File: src/rtl/memory_arbiter_pkg.sv
// Shared types and widths for the two-requester memory arbiter.
package memory_arbiter_pkg;

  localparam int BUS_ADDR_WIDTH = 24;
  localparam int BUS_DATA_WIDTH = 8;

  typedef enum logic [1:0] {
    STATE_IDLE   = 2'd0,
    STATE_ACCESS = 2'd1,
    STATE_DONE   = 2'd2
  } state_e;

  // Round-robin: on contention the requester that was not served last wins.
  function automatic logic rr_pick(input logic req0, input logic req1, input logic last_grant);
    if (req0 && req1) begin
      return ~last_grant;
    end
    return req1 & ~req0;
  endfunction

endpackage

File: src/rtl/arbiter_timeout.sv
// Watchdog counter for stalled bus accesses; tc_o flags the last allowed ACCESS cycle.
module arbiter_timeout #(
  parameter int TIMEOUT_CYCLES = 4096
) (
  input  logic clk,
  input  logic rst_n,
  input  logic clr_i,
  input  logic en_i,
  output logic tc_o
);

  localparam logic [15:0] TC_VALUE = 16'(TIMEOUT_CYCLES - 1);

  logic [15:0] cnt_q, cnt_d;

  always_comb begin
    cnt_d = cnt_q;
    if (clr_i) begin
      cnt_d = '0;
    end else if (en_i) begin
      cnt_d = cnt_q + 16'd1;
    end
  end

  always_ff @(posedge clk or negedge rst_n) begin
    if (!rst_n) begin
      cnt_q <= '0;
    end else begin
      cnt_q <= cnt_d;
    end
  end

  assign tc_o = (cnt_q == TC_VALUE);

endmodule

File: src/rtl/memory_arbiter.sv
// Shares one memory_bus port between CPU (0) and DMA (1); every output is registered.
// Define MEMORY_ARBITER_CPU_PRIORITY_EN to make the CPU win all simultaneous requests.
module memory_arbiter
  import memory_arbiter_pkg::*;
#(
  parameter int TIMEOUT_CYCLES = 4096
) (
  input  logic                      clk,
  input  logic                      reset,
  input  logic                      req_0,
  input  logic                      req_1,
  input  logic                      we_0,
  input  logic                      we_1,
  input  logic [BUS_ADDR_WIDTH-1:0] addr_0,
  input  logic [BUS_ADDR_WIDTH-1:0] addr_1,
  input  logic [BUS_DATA_WIDTH-1:0] wdata_0,
  input  logic [BUS_DATA_WIDTH-1:0] wdata_1,
  output logic                      ack_0,
  output logic                      ack_1,
  output logic [BUS_DATA_WIDTH-1:0] rdata,
  output logic                      error,
  output logic                      busy,
  output logic [BUS_ADDR_WIDTH-1:0] bus_address,
  output logic [BUS_DATA_WIDTH-1:0] bus_data_out,
  output logic                      bus_enable,
  output logic                      bus_write_enable,
  input  logic [BUS_DATA_WIDTH-1:0] bus_data_in,
  input  logic                      bus_halt
);

  state_e                    state_q, state_d;
  logic                      grant_q, grant_d;
  logic                      last_grant_q, last_grant_d;
  logic                      we_q, we_d;
  logic [BUS_ADDR_WIDTH-1:0] addr_q, addr_d;
  logic [BUS_DATA_WIDTH-1:0] wdata_q, wdata_d;
  logic [BUS_DATA_WIDTH-1:0] rdata_q, rdata_d;
  logic                      bus_en_q, bus_en_d;
  logic                      bus_we_q, bus_we_d;
  logic [1:0]                ack_q, ack_d;
  logic                      error_q, error_d;
  logic                      busy_q, busy_d;
  logic                      winner;
  logic                      cnt_clr, cnt_en, cnt_tc;

`ifdef MEMORY_ARBITER_CPU_PRIORITY_EN
  assign winner = ~req_0;
`else
  assign winner = rr_pick(req_0, req_1, last_grant_q);
`endif

  arbiter_timeout #(
    .TIMEOUT_CYCLES(TIMEOUT_CYCLES)
  ) u_timeout (
    .clk  (clk),
    .rst_n(reset),
    .clr_i(cnt_clr),
    .en_i (cnt_en),
    .tc_o (cnt_tc)
  );

  always_comb begin
    state_d      = state_q;
    grant_d      = grant_q;
    last_grant_d = last_grant_q;
    we_d         = we_q;
    addr_d       = addr_q;
    wdata_d      = wdata_q;
    rdata_d      = rdata_q;
    bus_en_d     = 1'b0;
    bus_we_d     = 1'b0;
    ack_d        = 2'b00;
    error_d      = 1'b0;
    cnt_clr      = 1'b0;
    cnt_en       = 1'b0;

    case (state_q)
      STATE_IDLE: begin
        if (req_0 || req_1) begin
          grant_d  = winner;
          we_d     = winner ? we_1 : we_0;
          addr_d   = winner ? addr_1 : addr_0;
          wdata_d  = winner ? wdata_1 : wdata_0;
          cnt_clr  = 1'b1;
          bus_en_d = 1'b1;
          bus_we_d = winner ? we_1 : we_0;
          state_d  = STATE_ACCESS;
        end
      end
      STATE_ACCESS: begin
        if (!bus_halt) begin
          if (!we_q) begin
            rdata_d = bus_data_in;
          end
          ack_d[grant_q] = 1'b1;
          state_d        = STATE_DONE;
        end else if (cnt_tc) begin
          ack_d[grant_q] = 1'b1;
          error_d        = 1'b1;
          state_d        = STATE_DONE;
        end else begin
          cnt_en   = 1'b1;
          bus_en_d = 1'b1;
          bus_we_d = we_q;
        end
      end
      STATE_DONE: begin
        last_grant_d = grant_q;
        state_d      = STATE_IDLE;
      end
      default: state_d = STATE_IDLE;
    endcase

    busy_d = (state_d != STATE_IDLE);
  end

  always_ff @(posedge clk or negedge reset) begin
    if (!reset) begin
      state_q      <= STATE_IDLE;
      grant_q      <= 1'b0;
      last_grant_q <= 1'b1;
      we_q         <= 1'b0;
      addr_q       <= '0;
      wdata_q      <= '0;
      rdata_q      <= '0;
      bus_en_q     <= 1'b0;
      bus_we_q     <= 1'b0;
      ack_q        <= 2'b00;
      error_q      <= 1'b0;
      busy_q       <= 1'b0;
    end else begin
      state_q      <= state_d;
      grant_q      <= grant_d;
      last_grant_q <= last_grant_d;
      we_q         <= we_d;
      addr_q       <= addr_d;
      wdata_q      <= wdata_d;
      rdata_q      <= rdata_d;
      bus_en_q     <= bus_en_d;
      bus_we_q     <= bus_we_d;
      ack_q        <= ack_d;
      error_q      <= error_d;
      busy_q       <= busy_d;
    end
  end

  assign ack_0            = ack_q[0];
  assign ack_1            = ack_q[1];
  assign error            = error_q;
  assign busy             = busy_q;
  assign rdata            = rdata_q;
  assign bus_address      = addr_q;
  assign bus_data_out     = wdata_q;
  assign bus_enable       = bus_en_q;
  assign bus_write_enable = bus_we_q;

endmodule

File: config.mk
export PLATFORM = asap7
export DESIGN_NAME = memory_arbiter
export DESIGN_NICKNAME = d
export VERILOG_FILES = /design/src/rtl/memory_arbiter_pkg.sv /design/src/rtl/arbiter_timeout.sv /design/src/rtl/memory_arbiter.sv
export SDC_FILE = /design/constraint.sdc
export NUM_CORES = 1
export LEC_CHECK = 0
export BUFFER_PORTS_ARGS = -buffer_cell BUFx2_ASAP7_75t_R
export CORE_ASPECT_RATIO = 0.7
export CORE_UTILIZATION = 45
export CORNER = TC
export CTS_BUF_LIST = BUFx4_ASAP7_75t_R BUFx8_ASAP7_75t_R
export CTS_CLUSTER_DIAMETER = 8
export DETAILED_ROUTE_END_ITERATION = 7
export PLACE_DENSITY = 0.72
export SYNTH_ARGS = -nofsm -noshare
export SYNTH_HDL_FRONTEND = slang
export SYNTH_SLANG_ARGS = --single-unit
File: constraint.sdc
# times in ps, capacitances in fF
create_clock -name clk -period 796 [get_ports clk]
set_clock_uncertainty 5 [all_clocks]
set_input_delay 159.2 -clock clk [delete_from_list [all_inputs] [get_ports clk]]
set_output_delay 159.2 -clock clk [all_outputs]
set_load 1 [all_outputs]
==> reports/results.tsv, run 1 <==
stage	metric	value	unit
clock_network	CTS Root Cell	BUFx4	
die	# IOs	125	
status	outcome	completed	
sta	unrepaired setup endpoints after global routing	false	
power	Lkg Pwr	42.7	nW
power	maximum VDD drop	1.68	mV
placed_design	DP Wirelength	809	µm
yosys	Distinct cells, synth	28	
setup_path	WP data required	832	ps
global_routing	first-pass GRT wire length	1.72	mm
die	Die Area	161	µm²
final_layout	multi-input logic area	20.4	µm²
die	row count	32	
clock_network	CTS Buffer Depth	2	
yosys	register area share after synthesis	0.490	
setup_path	CP arrival	468	ps
final_layout	area delta synth->final	26.9	%
global_routing	vias in the first global route	3667	
clock_network	number of buffers created by CTS	9	
final_layout	fillers	624	
placed_design	pre-CTS setup slack	303	ps
sta	Fin. Hold Viols	0	
placed_design	final RePlAce weighted congestion	0.559	
clock_network	H-tree Lvls	3	
clock_network	clk slew on worst S/H paths	21	ps
routing	drt via density	6.22	
yosys	Yosys reg bits	66	
routing	Initial DRC Count	194	
clock_network	setup bufs post-CTS	0	
sta	worst slew pin tran	244	ps
global_routing	Total GRT Usage	0.0828	
yosys	Yosys warning count	1	
routing	DRC errors left	0	
yosys	area leader, netlist	DFFASRHQNx1	
setup_path	CP max FO	38	
die	die height	10.9	µm
final_layout	FF/Latch Area	25.0	µm²
routing	First-pass DRT Iterations	4	
sta	worst rel slew slack	0.236	
power	Tot Pwr	0.414	mW
routing	Final ANT Viol Nets	0	
clock_network	Post-CTS Resized	0	
clock_network	# hold bufs at CTS	0	
final_layout	Total Nets Final	627	
flow_run	max_cap viols	0	
global_routing	largest net degree at the start of global routing	44	
placed_design	IO buf count	124	
sta	final worst setup slack	363	ps
sta	final setup violation count	0	
final_layout	share of post-route cells with drive strength above 1	0.380	
yosys	Synth area leaders	DFFASRHQNx1, OA211x2, AOI21x1	
yosys	Syn Area/Cell	0.139	µm²
sta	max-slew violation count	0	
sta	WHS	52.2	ps
yosys	Mapped Area	51.0	µm²
clock_network	clock latency on the worst-skew pair	62	ps
setup_path	Setup CP Type	input pin to flop	
yosys	Async SR Flop Fraction	1.00	
sta	Final min period	433	ps
routing	DRT Wirelength	1.07	mm
die	Die X	14.7	µm
setup_path	Crit. End Element	flop	
yosys	post-synth top area share	0.490	
final_layout	antenna cells	0	
setup_path	Setup crit start kind	input pin	
yosys	top_reg_cell synth	DFFASRHQNx1	
sta	period utilization	0.543	
die	Initial Utilization	0.465	
sta	Final TNS setup	0	ps
sta	fmax	2.31	GHz
routing	wire per inst	1.74	µm
routing	detailed-route via count	3830	
clock_network	clk sinks	66	
hold_path	Hold WC Path Type	flop to flop	
die	core region area	110	µm²
clock_network	CTS tree	done	
yosys	Post-Syn Instances	366	
power	Power Dens Cells	6380	nW/µm²
global_routing	Overflow after GRT	0	
==> worst paths after layout <==
| kind | depth (start not counted) | start | to | slack, ps |
|---|---|---|---|---|
| worst min-delay path | 1 | bus_data_out[6] | bus_data_out[6] | 52 |
| min in group asynchronous | 1 | reset | u_timeout.cnt_q[0] | 106 |
| worst max-delay path | 7 | req_0 | bus_data_out[6] | 363 |
| worst max register to register | 5 | last_grant_q | bus_data_out[6] | 409 |
| max in group asynchronous | 2 | reset | last_grant_q | 539 |
| worst min register to register | 1 | bus_data_out[6] | bus_data_out[6] | 52 |
==> where the power goes <==
part           total, mW  switching [mW]  leakage [nW]  internal, mW
clock             0.0648          0.0331          1.82        0.0317
sequential         0.172          0.0295          11.4         0.143
combinational      0.176          0.0906          29.4        0.0857
==> logic make-up (layout without fill, tap and decap cells) <==
kind of cell    Yosys count  in the layout  synth area share
xor+xnor                  3              3           0.00943
flops                    66             66             0.490
compound gates          105            105             0.236
buf+inv                 106            227             0.108
other cells               1             66          0.000857
simple gates             85             85             0.155
==> per-layer routing <==
layer	GRT usage	routed length [µm]
M5	0.0403	77
M6	0	0
M2	0.189	402
M7	0	0
M4	0.0366	127
M3	0.146	464
==> registers in the layout, summed over array words and instances (netlist names) <==
register	count
error	1
bus_data_out	8
state_q	1
bus_write_enable	1
ack_q	2
bus_address	24
busy	1
last_grant_q	1
bus_enable	1
rdata	8
u_timeout.cnt_q	16
grant_q	1
we_q	1
==> cells in the mapped netlist (2+ instances only) <==
master       number
INVx1            85
OR3x1            10
DFFASRHQNx1      66
NAND2x1          44
OR4x1             5
OR2x2             4
AND2x2            6
AND3x1            7
AOI21x1          34
XOR2x2            3
OAI21x1          12
NOR2x1            2
BUFx2            18
OA211x2          41
OA21x2           11
AO21x1            5
OR5x1             2
==> layout make-up <==
type,count,area share
Multi-Input combinational cell,193,0.316
Clock buffer,12,0.0212
Inverter,85,0.0574
Tie cell,66,0.0446
Clock inverter,3,0.00270
Sequential cell,66,0.386
Tap cell,64,0.0288
Timing Repair Buffer,127,0.144
==> worst max-delay path, cell delays in order <==
cell and delay [ps]:
BUFx2 15, INVx1 11, OAI21x1 108, BUFx3 88
NAND2x1 16, OA211x2 41, AOI21x1 15
==> through the flow <==
step | instances | util | instance area [µm²]
6_report | 616 | 0.591 | 64.8
4_1_cts | 616 | 0.591 | 64.8
5_1_grt | 616 | 0.591 | 64.8
3_3_place_gp | 601 | 0.577 | 63.2
2_1_floorplan | 431 | - | 53.9
3_5_place_dp | 601 | 0.577 | 63.2
==> layout by cell type, fill, tap and decap left out <==
cell,n
BUFx2,124
AO32x1,1
OR3x2,1
AND3x1,7
AOI21x1,34
BUFx4,10
NOR3x2,1
OR3x1,10
AO21x1,5
AOI221x1,1
OR5x1,2
INVx1,85
OAI21x1,12
OR2x2,4
INVx2,3
AND4x1,1
NAND3x1,1
OR4x1,5
BUFx3,3
BUFx8,2
NAND2x1,44
TIEHIx1,66
AND2x2,6
OA21x2,11
OA211x2,41
NOR2x1,2
XOR2x2,3
DFFASRHQNx1,66
AND2x4,1
Power figures use the tool's default switching activity.
==> run 2, diff against run 1 <==
--- a/config.mk
+++ b/config.mk
@@ -12,7 +12,7 @@
 export CTS_BUF_LIST = BUFx4_ASAP7_75t_R BUFx8_ASAP7_75t_R
 export CTS_CLUSTER_DIAMETER = 8
 export DETAILED_ROUTE_END_ITERATION = 7
-export PLACE_DENSITY = 0.72
+export PLACE_DENSITY = 0.75
 export SYNTH_ARGS = -nofsm -noshare
 export SYNTH_HDL_FRONTEND = slang
 export SYNTH_SLANG_ARGS = --single-unit
==> constraint.sdc (replaced) <==
# times in ps, capacitances in fF
create_clock -name clk -period 360 [get_ports clk]
set_clock_uncertainty 5 [all_clocks]
set_input_delay 72 -clock clk [delete_from_list [all_inputs] [get_ports clk]]
set_output_delay 72 -clock clk [all_outputs]
set_load 1 [all_outputs]
==> run 2 against run 1 <==
- sequential cell count unchanged
- worst hold slack got worse by 34 ps
- count of clock-buffer cells in the layout shrank 1
- non-clock buffer count increased by 6
- sequential share of layout area down 0.34 points
- clock power rose by 120%
- register-to-register slack lost 380 ps
- wire length is 4.8% lower
- combinational power up 130%
- critical path depth fell by 2
- setup slack worse by 330 ps
- critical endpoint is now u_timeout.cnt_q[0]
==> reports/results.tsv, run 2 (same netlist as run 1, synthesis figures left out) <==
stage	metric	value	unit
sta	Final min period	329	ps
sta	final setup violation count	0	
clock_network	setup bufs post-CTS	0	
setup_path	Crit. End Element	flop	
setup_path	CP arrival	369	ps
clock_network	clock latency on the worst-skew pair	62	ps
setup_path	Setup CP Type	flop to flop	
global_routing	first-pass GRT wire length	1.68	mm
routing	drt via density	6.23	
final_layout	max reg flops	24	
routing	Final ANT Viol Nets	0	
final_layout	Cell Count, Final, Fillers Out	623	
routing	WL M3	453	µm
final_layout	Total Nets Final	633	
routing	Initial DRC Count	109	
placed_design	IO buf count	124	
final_layout	area delta synth->final	28.1	%
sta	fmax	3.04	GHz
sta	WHS	18.2	ps
clock_network	# hold bufs at CTS	0	
placed_design	placed inst area	63.8	µm²
final_layout	fillers	579	
hold_path	Hold WC Path Type	input pin to asynchronous set/reset pin	
sta	worst rel slew slack	0.547	
sta	Fin. Hold Viols	0	
global_routing	largest net degree at the start of global routing	55	
global_routing	vias in the first global route	3704	
routing	M2 wire length	354	µm
sta	period utilization	0.913	
routing	DRT Wirelength	1.02	mm
routing	First-pass DRT Iterations	4	
clock_network	number of buffers created by CTS	9	
routing	detailed-route via count	3883	
clock_network	CTS tree	done	
die	core region area	110	µm²
final_layout	final core occ	0.596	
final_layout	share of post-route cells with drive strength above 1	0.388	
die	row count	32	
setup_path	Setup crit start kind	flop	
die	# IOs	125	
clock_network	H-tree Lvls	3	
sta	final worst setup slack	31.2	ps
die	Die Area	161	µm²
power	Tot Pwr	0.919	mW
power	maximum VDD drop	3.62	mV
routing	M4 WL	120	µm
clock_network	CTS Buffer Depth	2	
die	Initial Utilization	0.465	
setup_path	CP max FO	15	
final_layout	antenna cells	0	
placed_design	pre-CTS setup slack	35.4	ps
sta	max-slew violation count	0	
die	die height	10.9	µm
setup_path	WP data required	400	ps
sta	Final TNS setup	0	ps
routing	wire per inst	1.64	µm
global_routing	Overflow after GRT	0	
status	outcome	completed	
clock_network	clk sinks	66	
power	Power Dens Cells	14100	nW/µm²
clock_network	Post-CTS Resized	0	
final_layout	most common cell after layout, fill and taps aside	BUFx2	
sta	unrepaired setup endpoints after global routing	false	
final_layout	most frequent cells in the layout	BUFx2, INVx1, DFFASRHQNx1, TIEHIx1, NAND2x1	
power	Lkg Pwr	43.4	nW
final_layout	Finished Cell Area	65.4	µm²
flow_run	max_cap viols	0	
placed_design	Placed Cells	607	
global_routing	Total GRT Usage	0.0809	
routing	DRC errors left	0	
placed_design	final RePlAce weighted congestion	0.545	
clock_network	CTS Root Cell	BUFx4	
sta	worst slew pin tran	145	ps
die	Die X	14.7	µm
clock_network	clk slew on worst S/H paths	21	ps
placed_design	DP Wirelength	811	µm
==> run 2: changes by cell type in the layout (fill, tap and decap cells not counted), sizes merged <==
cell / delta
BUF: +5
INV: +2
==> run 2: routing by layer <==
metal,GRT usage,vias to the layer above,part of all wire
M1,-,1491,-
M2,0.171,2042,0.35
M3,0.145,252,0.44
M4,0.0386,98,0.12
M5,0.0483,0,0.090
M6,0,0,0
M7,0,-,0
==> run 2: final cells by class <==
cell class                      count  area (µm²)  area share
Timing Repair Buffer              133        9.89       0.151
Tie cell                           66        2.89      0.0442
Inverter                           85        3.72      0.0569
Sequential cell                    66        25.0       0.383
Clock buffer                       11        1.20      0.0183
Tap cell                           64        1.87      0.0286
Clock inverter                      5       0.350     0.00535
Multi-Input combinational cell    193        20.4       0.313
==> run 2: worst paths after layout <==
kind | cells after the start | slack, ps | end | startpoint
max in group asynchronous | 2 | 236 | bus_address[16] | reset
max | 5 | 31 | u_timeout.cnt_q[0] | u_timeout.cnt_q[7]
max reg2reg | 5 | 31 | u_timeout.cnt_q[0] | u_timeout.cnt_q[7]
min | 1 | 18 | u_timeout.cnt_q[4] | reset
min reg2reg | 1 | 52 | bus_address[19] | bus_address[19]
min in group clk | 2 | 24 | state_q[1] | bus_halt
==> run 2: power breakdown <==
group,switching (mW),internal (mW)
Clock,0.0776,0.0637
Combinational,0.203,0.195
Sequential,0.0635,0.316
==> run 2: critical path: stages (launching register included) <==
cell	delay, ps
DFFASRHQNx1	75
OR5x1	73
NOR3x2	28
AO21x1	74
AND3x1	37
AO21x1	17
==> run 3, diff against run 2 <==
--- a/config.mk
+++ b/config.mk
@@ -12,7 +12,10 @@
 export CTS_BUF_LIST = BUFx4_ASAP7_75t_R BUFx8_ASAP7_75t_R
 export CTS_CLUSTER_DIAMETER = 8
 export DETAILED_ROUTE_END_ITERATION = 7
+export GPL_ROUTABILITY_DRIVEN = 0
 export PLACE_DENSITY = 0.75
 export SYNTH_ARGS = -nofsm -noshare
 export SYNTH_HDL_FRONTEND = slang
+export SYNTH_HIERARCHICAL = 1
+export SYNTH_MINIMUM_KEEP_SIZE = 0
 export SYNTH_SLANG_ARGS = --single-unit
==> run 3 against run 2 <==
- sequential share of layout area rose by 0.40 points
- total power rose by 1.9%
- sequential power fell by 7.4%
- cell area fell by 1.0%
- critical path type unchanged
- fmax fell by 6.0%
- critical path depth rose by 4
- highest routed layer unchanged
- critical endpoint is now u_timeout/cnt_q[6]
- combinational power rose by 11%
- wire length rose by 6.9%
- global-route usage rose by 0.72 points
- area after synthesis fell by 2.4%
==> reports/results.tsv, run 3 <==
stage	metric	value	unit
routing	First-pass DRT Iterations	4	
power	Sw Ratio	0.338	
routing	detailed-route via count	3765	
yosys	Yosys reg bits	66	
clock_network	number of buffers created by CTS	9	
routing	DRT Wirelength	1.09	mm
power	Net Switching	0.316	mW
power	Seq pwr share	0.375	
global_routing	grt M3 use	0.156	
flow_run	max_cap viols	0	
yosys	Distinct cells, synth	31	
yosys	area leader, netlist	DFFASRHQNx1	
yosys	register area share after synthesis	0.502	
power	maximum VDD drop	4.40	mV
yosys	Synth area leaders	DFFASRHQNx1, OA22x2, AND2x2	
final_layout	most common cell after layout, fill and taps aside	BUFx2	
setup_path	Setup CP Type	flop to flop	
global_routing	first-pass GRT wire length	1.75	mm
sta	worst slew pin tran	137	ps
global_routing	GRT busiest layer	M2	
sta	fmax	2.86	GHz
yosys	Mapped Area	49.8	µm²
clock_network	H-tree Lvls	3	
die	Die Area	157	µm²
yosys	Yosys warning count	33	
sta	Final TNS setup	0	ps
routing	drt via density	6.26	
final_layout	antenna cells	0	
die	# IOs	125	
yosys	Syn Area/Cell	0.150	µm²
sta	period utilization	0.972	
yosys	Async SR Flop Fraction	1.00	
setup_path	CP max FO	8	
die	row count	32	
setup_path	WP data required	400	ps
clock_network	CTS Root Cell	BUFx4	
clock_network	# hold bufs at CTS	0	
clock_network	CTS tree	done	
status	outcome	completed	
sta	Fin. Hold Viols	0	
clock_network	CTS Buffer Depth	2	
global_routing	grt M2 use	0.201	
sta	worst rel slew slack	0.570	
sta	final setup violation count	0	
hold_path	Hold WC Path Type	input pin to asynchronous set/reset pin	
placed_design	IO buf count	124	
die	core region area	108	µm²
setup_path	CP arrival	390	ps
global_routing	grt M4 use	0.0406	
global_routing	Overflow after GRT	0	
sta	unrepaired setup endpoints after global routing	false	
global_routing	Total GRT Usage	0.0880	
yosys	Post-Syn Instances	333	
routing	DRC errors left	0	
die	Die X	14.6	µm
final_layout	most frequent cells in the layout	BUFx2, DFFASRHQNx1, TIEHIx1	
global_routing	vias in the first global route	3726	
yosys	most frequent cell after synthesis	DFFASRHQNx1	
setup_path	Crit. End Element	flop	
clock_network	clk slew on worst S/H paths	21	ps
clock_network	setup bufs post-CTS	0	
routing	Final ANT Viol Nets	0	
power	Lkg Pwr	44.3	nW
routing	wire per inst	1.81	µm
clock_network	clk sinks	66	
placed_design	DP Wirelength	834	µm
yosys	top_reg_cell synth	DFFASRHQNx1	
power	Pint	0.620	mW
die	Initial Utilization	0.460	
power	Clk pwr share	0.152	
sta	Final min period	350	ps
die	die height	10.8	µm
sta	final worst setup slack	10.2	ps
final_layout	share of post-route cells with drive strength above 1	0.490	
yosys	post-synth top area share	0.502	
clock_network	Post-CTS Resized	0	
final_layout	max reg flops	24	
setup_path	Setup crit start kind	flop	
power	Combinational Power Share	0.473	
sta	max-slew violation count	0	
routing	Initial DRC Count	129	
final_layout	final core occ	0.598	
yosys	commonest cells in the netlist	DFFASRHQNx1, INVx1, AND2x2	
power	Power Dens Cells	14500	nW/µm²
global_routing	largest net degree at the start of global routing	38	
placed_design	pre-CTS setup slack	14.4	ps
final_layout	area delta synth->final	29.9	%
final_layout	Total Nets Final	611	
clock_network	clock latency on the worst-skew pair	61	ps
## run 3: cell types whose count changed after synthesis, moves of 5 or more
cell / before / now
AND2x2: 6 / 43
AO21x1: 5 / 36
AOI21x1: 34 / 1
BUFx2: 18 / 7
BUFx6f: 1 / 7
INVx1: 85 / 55
NAND2x1: 44 / 11
OA211x2: 41 / 2
OA22x2: 0 / 32
OAI21x1: 12 / 7
OR3x1: 10 / 5
## run 3: final timing paths
| kind | endpoint | cells past startpoint | slack, ps | from |
|---|---|---|---|---|
| max | u_timeout/cnt_q[6] | 9 | 10 | u_timeout/cnt_q[1] |
| min | bus_enable | 1 | 22 | reset |
| max reg2reg | u_timeout/cnt_q[6] | 9 | 10 | u_timeout/cnt_q[1] |
| min reg2reg | we_q | 2 | 65 | we_q |
| max in group asynchronous | u_timeout/cnt_q[13] | 2 | 241 | reset |
| min in group clk | error | 2 | 26 | bus_halt |
## run 3: final cells by class
| cell class | count | area (µm²) |
|---|---|---|
| Fill cell | 551 | 43.6 |
| Tie cell | 66 | 2.89 |
| Tap cell | 64 | 1.87 |
| Timing Repair Buffer | 139 | 10.4 |
| Sequential cell | 66 | 25.0 |
| Clock inverter | 3 | 0.175 |
| Multi-Input combinational cell | 192 | 20.3 |
| Clock buffer | 13 | 1.40 |
| Inverter | 58 | 2.65 |
## run 3: power by group through the flow
| stage | Combinational, mW | Sequential, mW | Clock [mW] |
|---|---|---|---|
| after floorplan | 0.333 | 0.355 | 0 |
| after global placement | 0.438 | 0.357 | 0 |
| after detailed placement | 0.444 | 0.357 | 0 |
| after CTS | 0.445 | 0.352 | 0.145 |
| after global routing | 0.466 | 0.356 | 0.151 |
| final | 0.442 | 0.351 | 0.142 |
## run 3: layer usage
metal  up-vias  wire, µm
M3         301       451
M1        1434         -
M2        1965       431
M5           0        62
M6           0         0
M7           -         0
M4          65       144
## run 3: metrics by stage
| stage | area (µm²) | instances | hold slack, ps | total power [mW] |
|---|---|---|---|---|
| after CTS | 64.7 | 601 | 22.5 | 0.941 |
| after global routing | 64.7 | 601 | 21.7 | 0.972 |
| final | 64.7 | 601 | 21.8 | 0.936 |
| after floorplan | 52.6 | 397 | 40.3 | 0.689 |
| after detailed placement | 63.1 | 585 | 65.3 | 0.801 |
| after global placement | 63.1 | 585 | 65.2 | 0.795 |
## run 3: worst max-delay path: stages, from the launching register on
cell,delay (ps)
DFFASRHQNx1,68
OR5x1,36
NOR2x1,20
AND4x1,26
INVx1,11
AND3x2,40
INVx2,22
OR4x1,49
XOR2x2,38
AND2x2,19
## run 3: cell families after synthesis
kind of cell / count (synthesis) / share of synthesized area
AND/OR/NAND/NOR: 93 / 0.176
buffers and inverters: 73 / 0.0890
flip-flops: 66 / 0.502
other: 2 / 0.00176
AO/OA/AOI/OAI: 93 / 0.212
XOR/XNOR: 6 / 0.0193
